$ cat src/rtl/if_prefetch_queue.sv
// Instruction-fetch front end. It generates the PC, issues reads to a 1-cycle-latency IMEM,
// and feeds decode from a small in-order prefetch queue over a valid/ready handshake.
module if_prefetch_queue #(
  parameter int          DEPTH    = 4,
  parameter int          IMEM_AW  = 10,
  parameter logic [31:0] RESET_PC = 32'h0000_0000
) (
  input  logic                     clk1,
  input  logic                     rst_n,
  output logic                     imem_en,
  output logic [IMEM_AW-1:0]       imem_addr,
  input  logic [31:0]              imem_rdata,
  output logic                     if_id_valid,
  output logic [31:0]              if_id_ir,
  output logic [31:0]              if_id_npc,
  input  logic                     id_ready,
  input  logic                     redirect_valid,
  input  logic [31:0]              redirect_pc,
  input  logic                     halt,
  output logic [$clog2(DEPTH):0]   fq_count
);

  localparam int PW = $clog2(DEPTH);
  localparam int CW = PW + 1;

  logic [31:0]   pc_q, pc_d;
  logic [31:0]   tag_q, tag_d;
  logic          inflight_q, inflight_d;
  logic [PW-1:0] rdPtr_q, rdPtr_d;
  logic [PW-1:0] wrPtr_q, wrPtr_d;
  logic [CW-1:0] count_q, count_d;
  logic [31:0]   irMem_q  [DEPTH];
  logic [31:0]   npcMem_q [DEPTH];

  logic          idValid, push, pop, issue;
  logic [31:0]   redirPc, fetchPc;
  logic [CW-1:0] occAfter;

  // A new read may only issue if its response is guaranteed a slot after this cycle's push/pop
  always_comb begin
    redirPc    = redirect_pc & 32'hFFFF_FFFC;
    idValid    = (count_q != '0) && !redirect_valid;
    pop        = idValid && id_ready;
    push       = inflight_q && !redirect_valid;
    occAfter   = count_q + CW'(push) - CW'(pop);
    fetchPc    = redirect_valid ? redirPc : pc_q;
    issue      = rst_n && !halt && (redirect_valid || (occAfter < CW'(DEPTH)));
    pc_d       = issue ? fetchPc + 32'd4 : fetchPc;
    tag_d      = issue ? fetchPc : tag_q;
    inflight_d = issue;
    rdPtr_d    = rdPtr_q;
    wrPtr_d    = wrPtr_q;
    count_d    = occAfter;
    if (redirect_valid) begin
      rdPtr_d = '0;
      wrPtr_d = '0;
      count_d = '0;
    end else begin
      if (pop)  rdPtr_d = rdPtr_q + PW'(1);
      if (push) wrPtr_d = wrPtr_q + PW'(1);
    end
  end

  assign imem_en     = issue;
  assign imem_addr   = fetchPc[IMEM_AW+1:2];
  assign if_id_valid = idValid;
  assign if_id_ir    = irMem_q[rdPtr_q];
  assign if_id_npc   = npcMem_q[rdPtr_q];
  assign fq_count    = count_q;

  always_ff @(posedge clk1 or negedge rst_n) begin
    if (!rst_n) begin
      pc_q       <= RESET_PC;
      tag_q      <= '0;
      inflight_q <= 1'b0;
      rdPtr_q    <= '0;
      wrPtr_q    <= '0;
      count_q    <= '0;
      for (int i = 0; i < DEPTH; i++) begin
        irMem_q[i]  <= '0;
        npcMem_q[i] <= '0;
      end
    end else begin
      pc_q       <= pc_d;
      tag_q      <= tag_d;
      inflight_q <= inflight_d;
      rdPtr_q    <= rdPtr_d;
      wrPtr_q    <= wrPtr_d;
      count_q    <= count_d;
      if (push) begin
        irMem_q[wrPtr_q]  <= imem_rdata;
        npcMem_q[wrPtr_q] <= tag_q + 32'd4;
      end
    end
  end

endmodule

$ cat config.mk
export PLATFORM = ihp-sg13g2
export DESIGN_NAME = if_prefetch_queue
export DESIGN_NICKNAME = d
export VERILOG_FILES = /design/src/rtl/if_prefetch_queue.sv
export SDC_FILE = /design/constraint.sdc
export NUM_CORES = 1
export LEC_CHECK = 0
export BUFFER_PORTS_ARGS = -buffer_cell sg13g2_buf_2
export CAP_MARGIN = 10
export CORE_MARGIN = 20
export CORE_UTILIZATION = 28
export CTS_BUF_LIST = sg13g2_buf_16
export DETAILED_ROUTE_END_ITERATION = 8
export GPL_ROUTABILITY_DRIVEN = 0
export PLACE_DENSITY = 0.53
export SYNTH_ARGS = -nofsm -noshare
export SYNTH_HDL_FRONTEND = slang
export SYNTH_SLANG_ARGS = --single-unit
$ cat constraint.sdc
create_clock -name clk1 -period 1.6 [get_ports clk1]
set_clock_uncertainty 0.2 [all_clocks]
set_input_delay 0.08 -clock clk1 [delete_from_list [all_inputs] [get_ports clk1]]
set_output_delay 0.08 -clock clk1 [all_outputs]
set_load 0.005 [all_outputs]
== Word-level counts from Yosys, hierarchy flattened ==
Index checks and enable logic that the tools add are counted.

* $add $sub $neg: 6
* Magnitude comparators: 4
* Mux-type cells: 17
* Bitwise logic cells: 2
* Reduce and logical (&&, ||, !) cells: 12

{| class="wikitable"
|+ Operator list
! cell !! number
|-
| 128-bit bitwise mux || 2
|-
| 32-bit 2-to-1 mux || 7
|-
| 32-bit binary-select mux with 2-bit select || 2
|-
| 32-bit by 3-bit adder with 32-bit output (second input constant) || 2
|-
| 32-bit demux with 2-bit select || 1
|-
| 2-bit 2-to-1 mux || 4
|-
| 3-bit greater-or-equal comparator (second input constant) || 2
|-
| 1-bit logical AND || 6
|-
| 2-bit NOT with 3-bit output || 2
|-
| 2-bit by 1-bit adder with 2-bit output (second input constant) || 2
|-
| 2-bit nonzero test || 2
|-
| 3-bit by 1-bit adder with 3-bit output || 1
|-
| 3-bit by 1-bit < comparator with 1-bit output (second input constant) || 1
|-
| 3-bit < comparator (second input constant) || 1
|-
| 3-bit 2-to-1 mux || 1
|-
| 3-bit nonzero test || 1
|-
| 3-bit by 1-bit subtractor with 3-bit output || 1
|-
| 1-bit zero test || 2
|-
| 1-bit logical OR || 1
|}

* Register bits: 328
* Input bits: 69
* Output and inout port bits: 79
* Logic and storage cells: 55

== Depth between registers and ports, before layout ==
Gate-level depths: netlist of the first run.

* Depth in word-level cells: 8
* Gate-level depth with buffers: 11
* Gate-level depth less buffers: 7

== Least setup slack after synthesis of the first run ==
OpenSTA, ideal clock, no wires.

* Path type: register to register
* Start: register tag_q[2]
* End: register npcMem_q[62] (netlist name)
* Library setup time: 130 ps
* Data arrival time: 1355 ps
* Required time: 1270 ps
* Slack: -85 ps
* Stages on the path, launching flop included: 10
* Buffers on the path: 3
* Period minus slack after synthesis: 1685 ps
* Cell sequence: dfrbpq_1 buf_16 nand4_1 buf_4 nor3_2 and4_1 buf_8 nand4_1 xor2_1 o21ai_1

* Longest elaborated chain between the ends: 2

{| class="wikitable"
|+ Ends and longest elaborated chain
! item !! RTL line !! text
|-
| start, declared || 27 || <nowiki>logic [31:0] tag_q, tag_d;</nowiki>
|-
| start signal, assigned || 85 || <nowiki>tag_q <= tag_d;</nowiki>
|-
| 32-bit by 3-bit adder with 32-bit output || 92 || <nowiki>npcMem_q[wrPtr_q] <= tag_q + 32'd4;</nowiki>
|-
| 128-bit bitwise mux || 92 ||
|-
| end signal, assigned by index || 92 ||
|-
| end, declared || 33 || <nowiki>logic [31:0] npcMem_q [DEPTH];</nowiki>
|}

No other way between the ends.
A chain may end at the register's enable or synchronous reset.

== Worst setup path in the final report of the first run ==
* Start: register tag_q[9]
* End: register npcMem_q[123] (netlist name)

The elaborated chain is that of the path after synthesis.

==> results.ini, run 1 <==
[critical_path]
worstSetupStartpointType = register
reg2reg_slack_ns = 0.004
max_stage_delay_ns = 0.26
path_delay_family = simple AND/OR/NAND/NOR gates
criticalPathCategory = reg -> reg
path_max_fanout = 6
crit_chain = nand4_1 > nor3_2 > and4_2 > buf_8 > nand3_1 > xor2_1 > a21oi_1
arrival_ns = 1.54
critPathSlowestCell = and4_2
cp_num_buf_inv = 1
required_ns = 1.55
rr_worst_depth = 7
r2r-end = npcMem_q[123]
worst-path-stages = 7
critPathCaptureType = register
r2r-start = tag_q[9]

[route]
drc = 0
antenna_left = 0
metal3WireLength_um = 30400
wl_metal4_um = 149
wl_metal2_um = 25000
drt-initial-drc-count = 273
firstDrtPassIters = 4
num_vias = 10300
viasPerCell = 6.28
routedWlPerCell_um = 33.7
wl_um = 55600

[sta]
post-route-period-util = 0.998
relSlewSlack = 0.883
tns_ns = 0
rsz0062_at_grt = true
max_freq_mhz = 626
setup_viol = 0
drv_fanout = 0
finalHoldViolCount = 0
min_period_ns = 1.60
hold_ws_ns = 0.0313
tightestPinTransition_ns = 0.294
finalMaxSlewViolations = 0

[die]
die_w_um = 354
core.rowCount = 82
fp.dieH_um = 354
dieArea_sq_mm = 0.125
start_util = 0.284
io_pins = 148
tap_cells = 0
core_area_sq_mm = 0.0973

[run_status]
status = finished clean

[yosys]
synthesis.nets = 1271
synth_area_leader_cell = dfrbpq_1
dominantRegCellSynth = dfrbpq_1
synth_top_area_frac = 0.582
synth_top_cells_by_count = 328 x dfrbpq_1, 186 x mux2_1, 134 x nand2_1
ys_seq_elements = 328
synth.top_cells.by_area = dfrbpq_1 58%, mux2_1 12%, mux4_1 8.8%
avgSynthCellArea_sq_um = 23.0
yosysSeqAreaShare = 0.582
synth_cell_types = 29
synthesis.area_sq_mm = 0.0276
synthCells = 1202
yosys.cell_count.top_type = dfrbpq_1
synth_warnings = 1

[finish]
drive_gt1_frac = 0.198
nets = 1711
fin_cells = 1647
area_growth_pct = 25.0
diodes = 0
fillCellCount = 5961

[placement]
post-place-cells = 1509
numPortBuffers = 145
dp_hpwl_um = 42700

[power_and_ir_drop]
peakVddDrop_mv = 7.89
p_per_area_mw_per_mm2 = 701
p_seq_frac = 0.557
power_switching_share = 0.179
p_sw_mw = 4.34
cellInternalPower_mw = 19.9
p_clk_frac = 0.318
p_leak_nw = 4190
combPwrFrac = 0.125

[clock_tree]
cts_made_buffers = 50
cts_buffer_depth = 3
cts_sinks = 328
path_clk_slew_ns = 0.03
cts_tree = done
clk_latency_ns = 0.28
htree_levels = 3
clockRootBuffer = buf_16

[job]
drv_cap = 0

[worst_hold_path]
worstHoldEndpoint = tag_q[14]
min_from = halt
holdPathStages = 6
hold_class = in -> reg

[grt]
antenna_found_initial = 0
grt_max_degree = 9
grt_overflow = 0
track_usage = 0.0572
grt_pass1_vias = 11600
grt_pass1_wl_um = 84200

cell type report:
type                       count  area, sq um  share of cell area
multi-input combinational    756        10700               0.311
sequential                   328        16100               0.466
timing repair buffer         494         5070               0.147
clock buffer                  57         2590              0.0749
inverter                      12         67.1             0.00194
worst max path at each step:
stage	start	end
finish	tag_q[9]	npcMem_q[123]
global route	tag_q[9]	npcMem_q[85]
CTS	tag_q[2]	npcMem_q[59]
detailed placement	redirect_valid	irMem_q[13]
global placement	redirect_valid	irMem_q[114]
floorplan	fq_count[0]	tag_q[23]
repair_timing:
item / 4_1_cts / 5_1_grt
setup endpoints to repair: 84 / 140
hold endpoints to repair: 178 / 0
hold buffers: 64 / 0
pin swaps: 11 / 37
resized for setup: 11 / 38
setup buffers: 9 / 11
sequential cells by signal, summed over array words and instances (netlist names):
name        flops
rdPtr_q         2
tag_q          32
pc_q           32
npcMem_q      128
inflight_q      1
fq_count        3
wrPtr_q         2
irMem_q       128
worst register-to-register path: cells and delay by family, from the launching register on:
kind                   cells  stage delay [ns]
AO/OA/AOI/OAI              1             0.10
XOR/XNOR                   1             0.19
buffers and inverters      1             0.11
flip-flops                 1             0.18
AND/OR/NAND/NOR            4             0.69
layout by cell type, fill, tap and decap left out, types with 26 or more instances in the layout:
| cell type | n |
|---|---|
| dfrbpq_1 | 322 |
| buf_2 | 192 |
| buf_1 | 189 |
| mux2_1 | 186 |
| nand2_1 | 131 |
| o21ai_1 | 114 |
| mux4_1 | 64 |
| dlygate4sd3_1 | 64 |
| buf_16 | 57 |
| nor2_1 | 40 |
| a21oi_1 | 35 |
| xor2_1 | 34 |
| xnor2_1 | 28 |
| buf_4 | 27 |
| nand3_1 | 26 |
through the flow:
stage	power, mW	cell area [sq um]	worst slack (ns)	utilization
after detailed placement	16.5	30500	-0.239	0.314
after global placement	16.5	30500	-0.110	0.314
final	24.2	34500	0.00367	0.355
after CTS	24.4	34300	-0.0117	0.352
after floorplan	15.1	27600	-0.0268	-
after global routing	25.1	34500	-0.102	0.355
cells by family after synthesis:
logic type | synth area share
buffers and inverters | 0.0348
and+or+nand+nor | 0.0862
DFF | 0.582
muxes | 0.210
xor gates and xnor gates | 0.0326
AOI/OAI and AO/OA | 0.0544
power by group through the flow:
stage          clock network, mW  registers, mW  logic, mW
4_1_cts                     7.80           13.5       3.08
3_3_place_gp                   0           13.5       2.93
5_1_grt                     8.10           13.6       3.37
2_1_floorplan                  0           13.4       1.71
6_report                    7.69           13.5       3.04
3_5_place_dp                   0           13.6       2.95
per-layer routing:
layer | vias to the layer above | track usage | part of all wire
Metal3 | 34 | 0.115 | 0.55
Metal5 | - | 0 | 0
Metal1 | 5481 | - | -
Metal4 | 0 | 0 | 0.0027
Metal2 | 4832 | 0.113 | 0.45
No activity file was read; power rests on OpenSTA's default activity.
==> run 2: changes to the inputs <==
Settings changed: CTS_BUF_LIST sg13g2_buf_16 to sg13g2_buf_8, SKIP_CTS_REPAIR_TIMING set to 1.
==> results.ini, run 2 (synthesis gave the netlist of run 1 again) <==
[run_status]
status = finished with violations
failed_checks = setup timing

[critical_path]
reg2reg_slack_ns = -0.02
critPathSlowestCell = and4_2
r2r-start = tag_q[2]
max_stage_delay_ns = 0.28
critPathCaptureType = register
required_ns = 1.58
path_delay_family = simple AND/OR/NAND/NOR gates
crit_chain = nand4_1 > nor3_2 > and4_2 > buf_8 > nand2_2 > xor2_1 > buf_2 > o21ai_1
arrival_ns = 1.60
cp_num_buf_inv = 2
criticalPathCategory = reg -> reg
rr_worst_depth = 8
r2r-end = npcMem_q[60]
worstSetupStartpointType = register
path_max_fanout = 6

[grt]
antenna_found_initial = 0
track_usage = 0.0568
grt_max_degree = 9
grt_pass1_vias = 11300
grt_overflow = 0
grt_pass1_wl_um = 82800

[worst_hold_path]
worstHoldEndpoint = tag_q[6]
holdPathStages = 5
hold_class = in -> reg
min_from = redirect_pc[6]

[sta]
tightestPinTransition_ns = 0.285
finalHoldViolCount = 0
relSlewSlack = 0.886
timing.final.ws_setup_ns = -0.0152
min_period_ns = 1.62
max_freq_mhz = 619
finalMaxSlewViolations = 0
rsz0062_at_grt = true
setup_viol = 14
post-route-period-util = 1.01
drv_fanout = 0

[finish]
drive_gt1_frac = 0.200
fillCellCount = 6057
utilization = 0.343
area_growth_pct = 21.0
final_cell_mix = 325 x dfrbpq_1, 189 x buf_1, 188 x buf_2
diodes = 0
nets = 1714
final_common_cell = dfrbpq_1
top_regs = irMem_q x128, npcMem_q x128

[clock_tree]
cts_sinks = 328
htree_levels = 3
cts_made_buffers = 51
clk_latency_ns = 0.31
cts_tree = done
path_clk_slew_ns = 0.03
clockRootBuffer = buf_8
cts_buffer_depth = 3

[die]
fp.dieH_um = 354
core.rowCount = 82
die_w_um = 354
start_util = 0.284
dieArea_sq_mm = 0.125
core_area_sq_mm = 0.0973
io_pins = 148
tap_cells = 0

[power_and_ir_drop]
peakVddDrop_mv = 4.42
p_per_area_mw_per_mm2 = 638
p_total_mw = 21.3
p_leak_nw = 4220

[placement]
dp_hpwl_um = 42700
dp_worst_setup_slack_ns = -0.239
numPortBuffers = 145

[route]
routedWlPerCell_um = 33.7
viasPerCell = 6.27
num_vias = 10400
drc = 0
firstDrtPassIters = 4
drt-initial-drc-count = 339
wl_um = 55700
antenna_left = 0

[job]
drv_cap = 0

## run 2: cell count changes in the layout (fill, tap and decap cells not counted), sizes merged
cell,before,now
dlygate4sd3,64,66
buf,487,488
inv,12,15
## run 2: worst max path at each step
stage / from / end / slack (ns) / cells after the start
finish: tag_q[2] / npcMem_q[60] / -0.02 / 8
global route: tag_q[5] / npcMem_q[125] / -0.15 / 7
CTS: inflight_q / irMem_q[13] / -0.13 / 8
detailed placement: redirect_valid / irMem_q[13] / -0.24 / 10
global placement: redirect_valid / irMem_q[114] / -0.11 / 7
floorplan: fq_count[0] / tag_q[23] / -0.03 / 10
## run 2: area by class of cell
cell class | count | area [sq um] | share of cell area
inverters | 12 | 67.1 | 0.00201
repair buffers | 496 | 5150 | 0.154
multi-input cells | 756 | 10700 | 0.321
clock inverters | 3 | 20.0 | 0.000597
flip-flops and latches | 328 | 16100 | 0.481
clock buffers | 58 | 1370 | 0.0409
## run 2: where the power goes
part | internal [mW] | switching, mW
clock | 2.67 | 2.13
combinational | 1.72 | 1.34
sequential | 13.0 | 0.489
## run 2: routing by layer
layer | track usage | up-vias | wire length (um)
Metal5 | 0 | - | 0
Metal4 | 0 | 0 | 298
Metal3 | 0.115 | 42 | 30500
Metal2 | 0.111 | 4841 | 24900
Metal1 | - | 5483 | -
## run 2: worst reg2reg max path: stages (launching register included)
cell,delay [ns]
dfrbpq_2,0.18
nand4_1,0.16
nor3_2,0.18
and4_2,0.28
buf_8,0.11
nand2_2,0.05
xor2_1,0.12
buf_2,0.12
o21ai_1,0.09
## run 2: metrics by stage
step	cell area [sq um]	hold slack [ns]	setup TNS, ns	cells
floorplan	27600	-0.0230	-0.571	1202
detailed placement	30500	0.0662	-6.21	1509
global route	33400	0.00634	-5.06	1653
global placement	30500	0.0660	-3.55	1508
CTS	31900	-0.257	-4.89	1570
finish	33400	0.00310	-0.112	1653
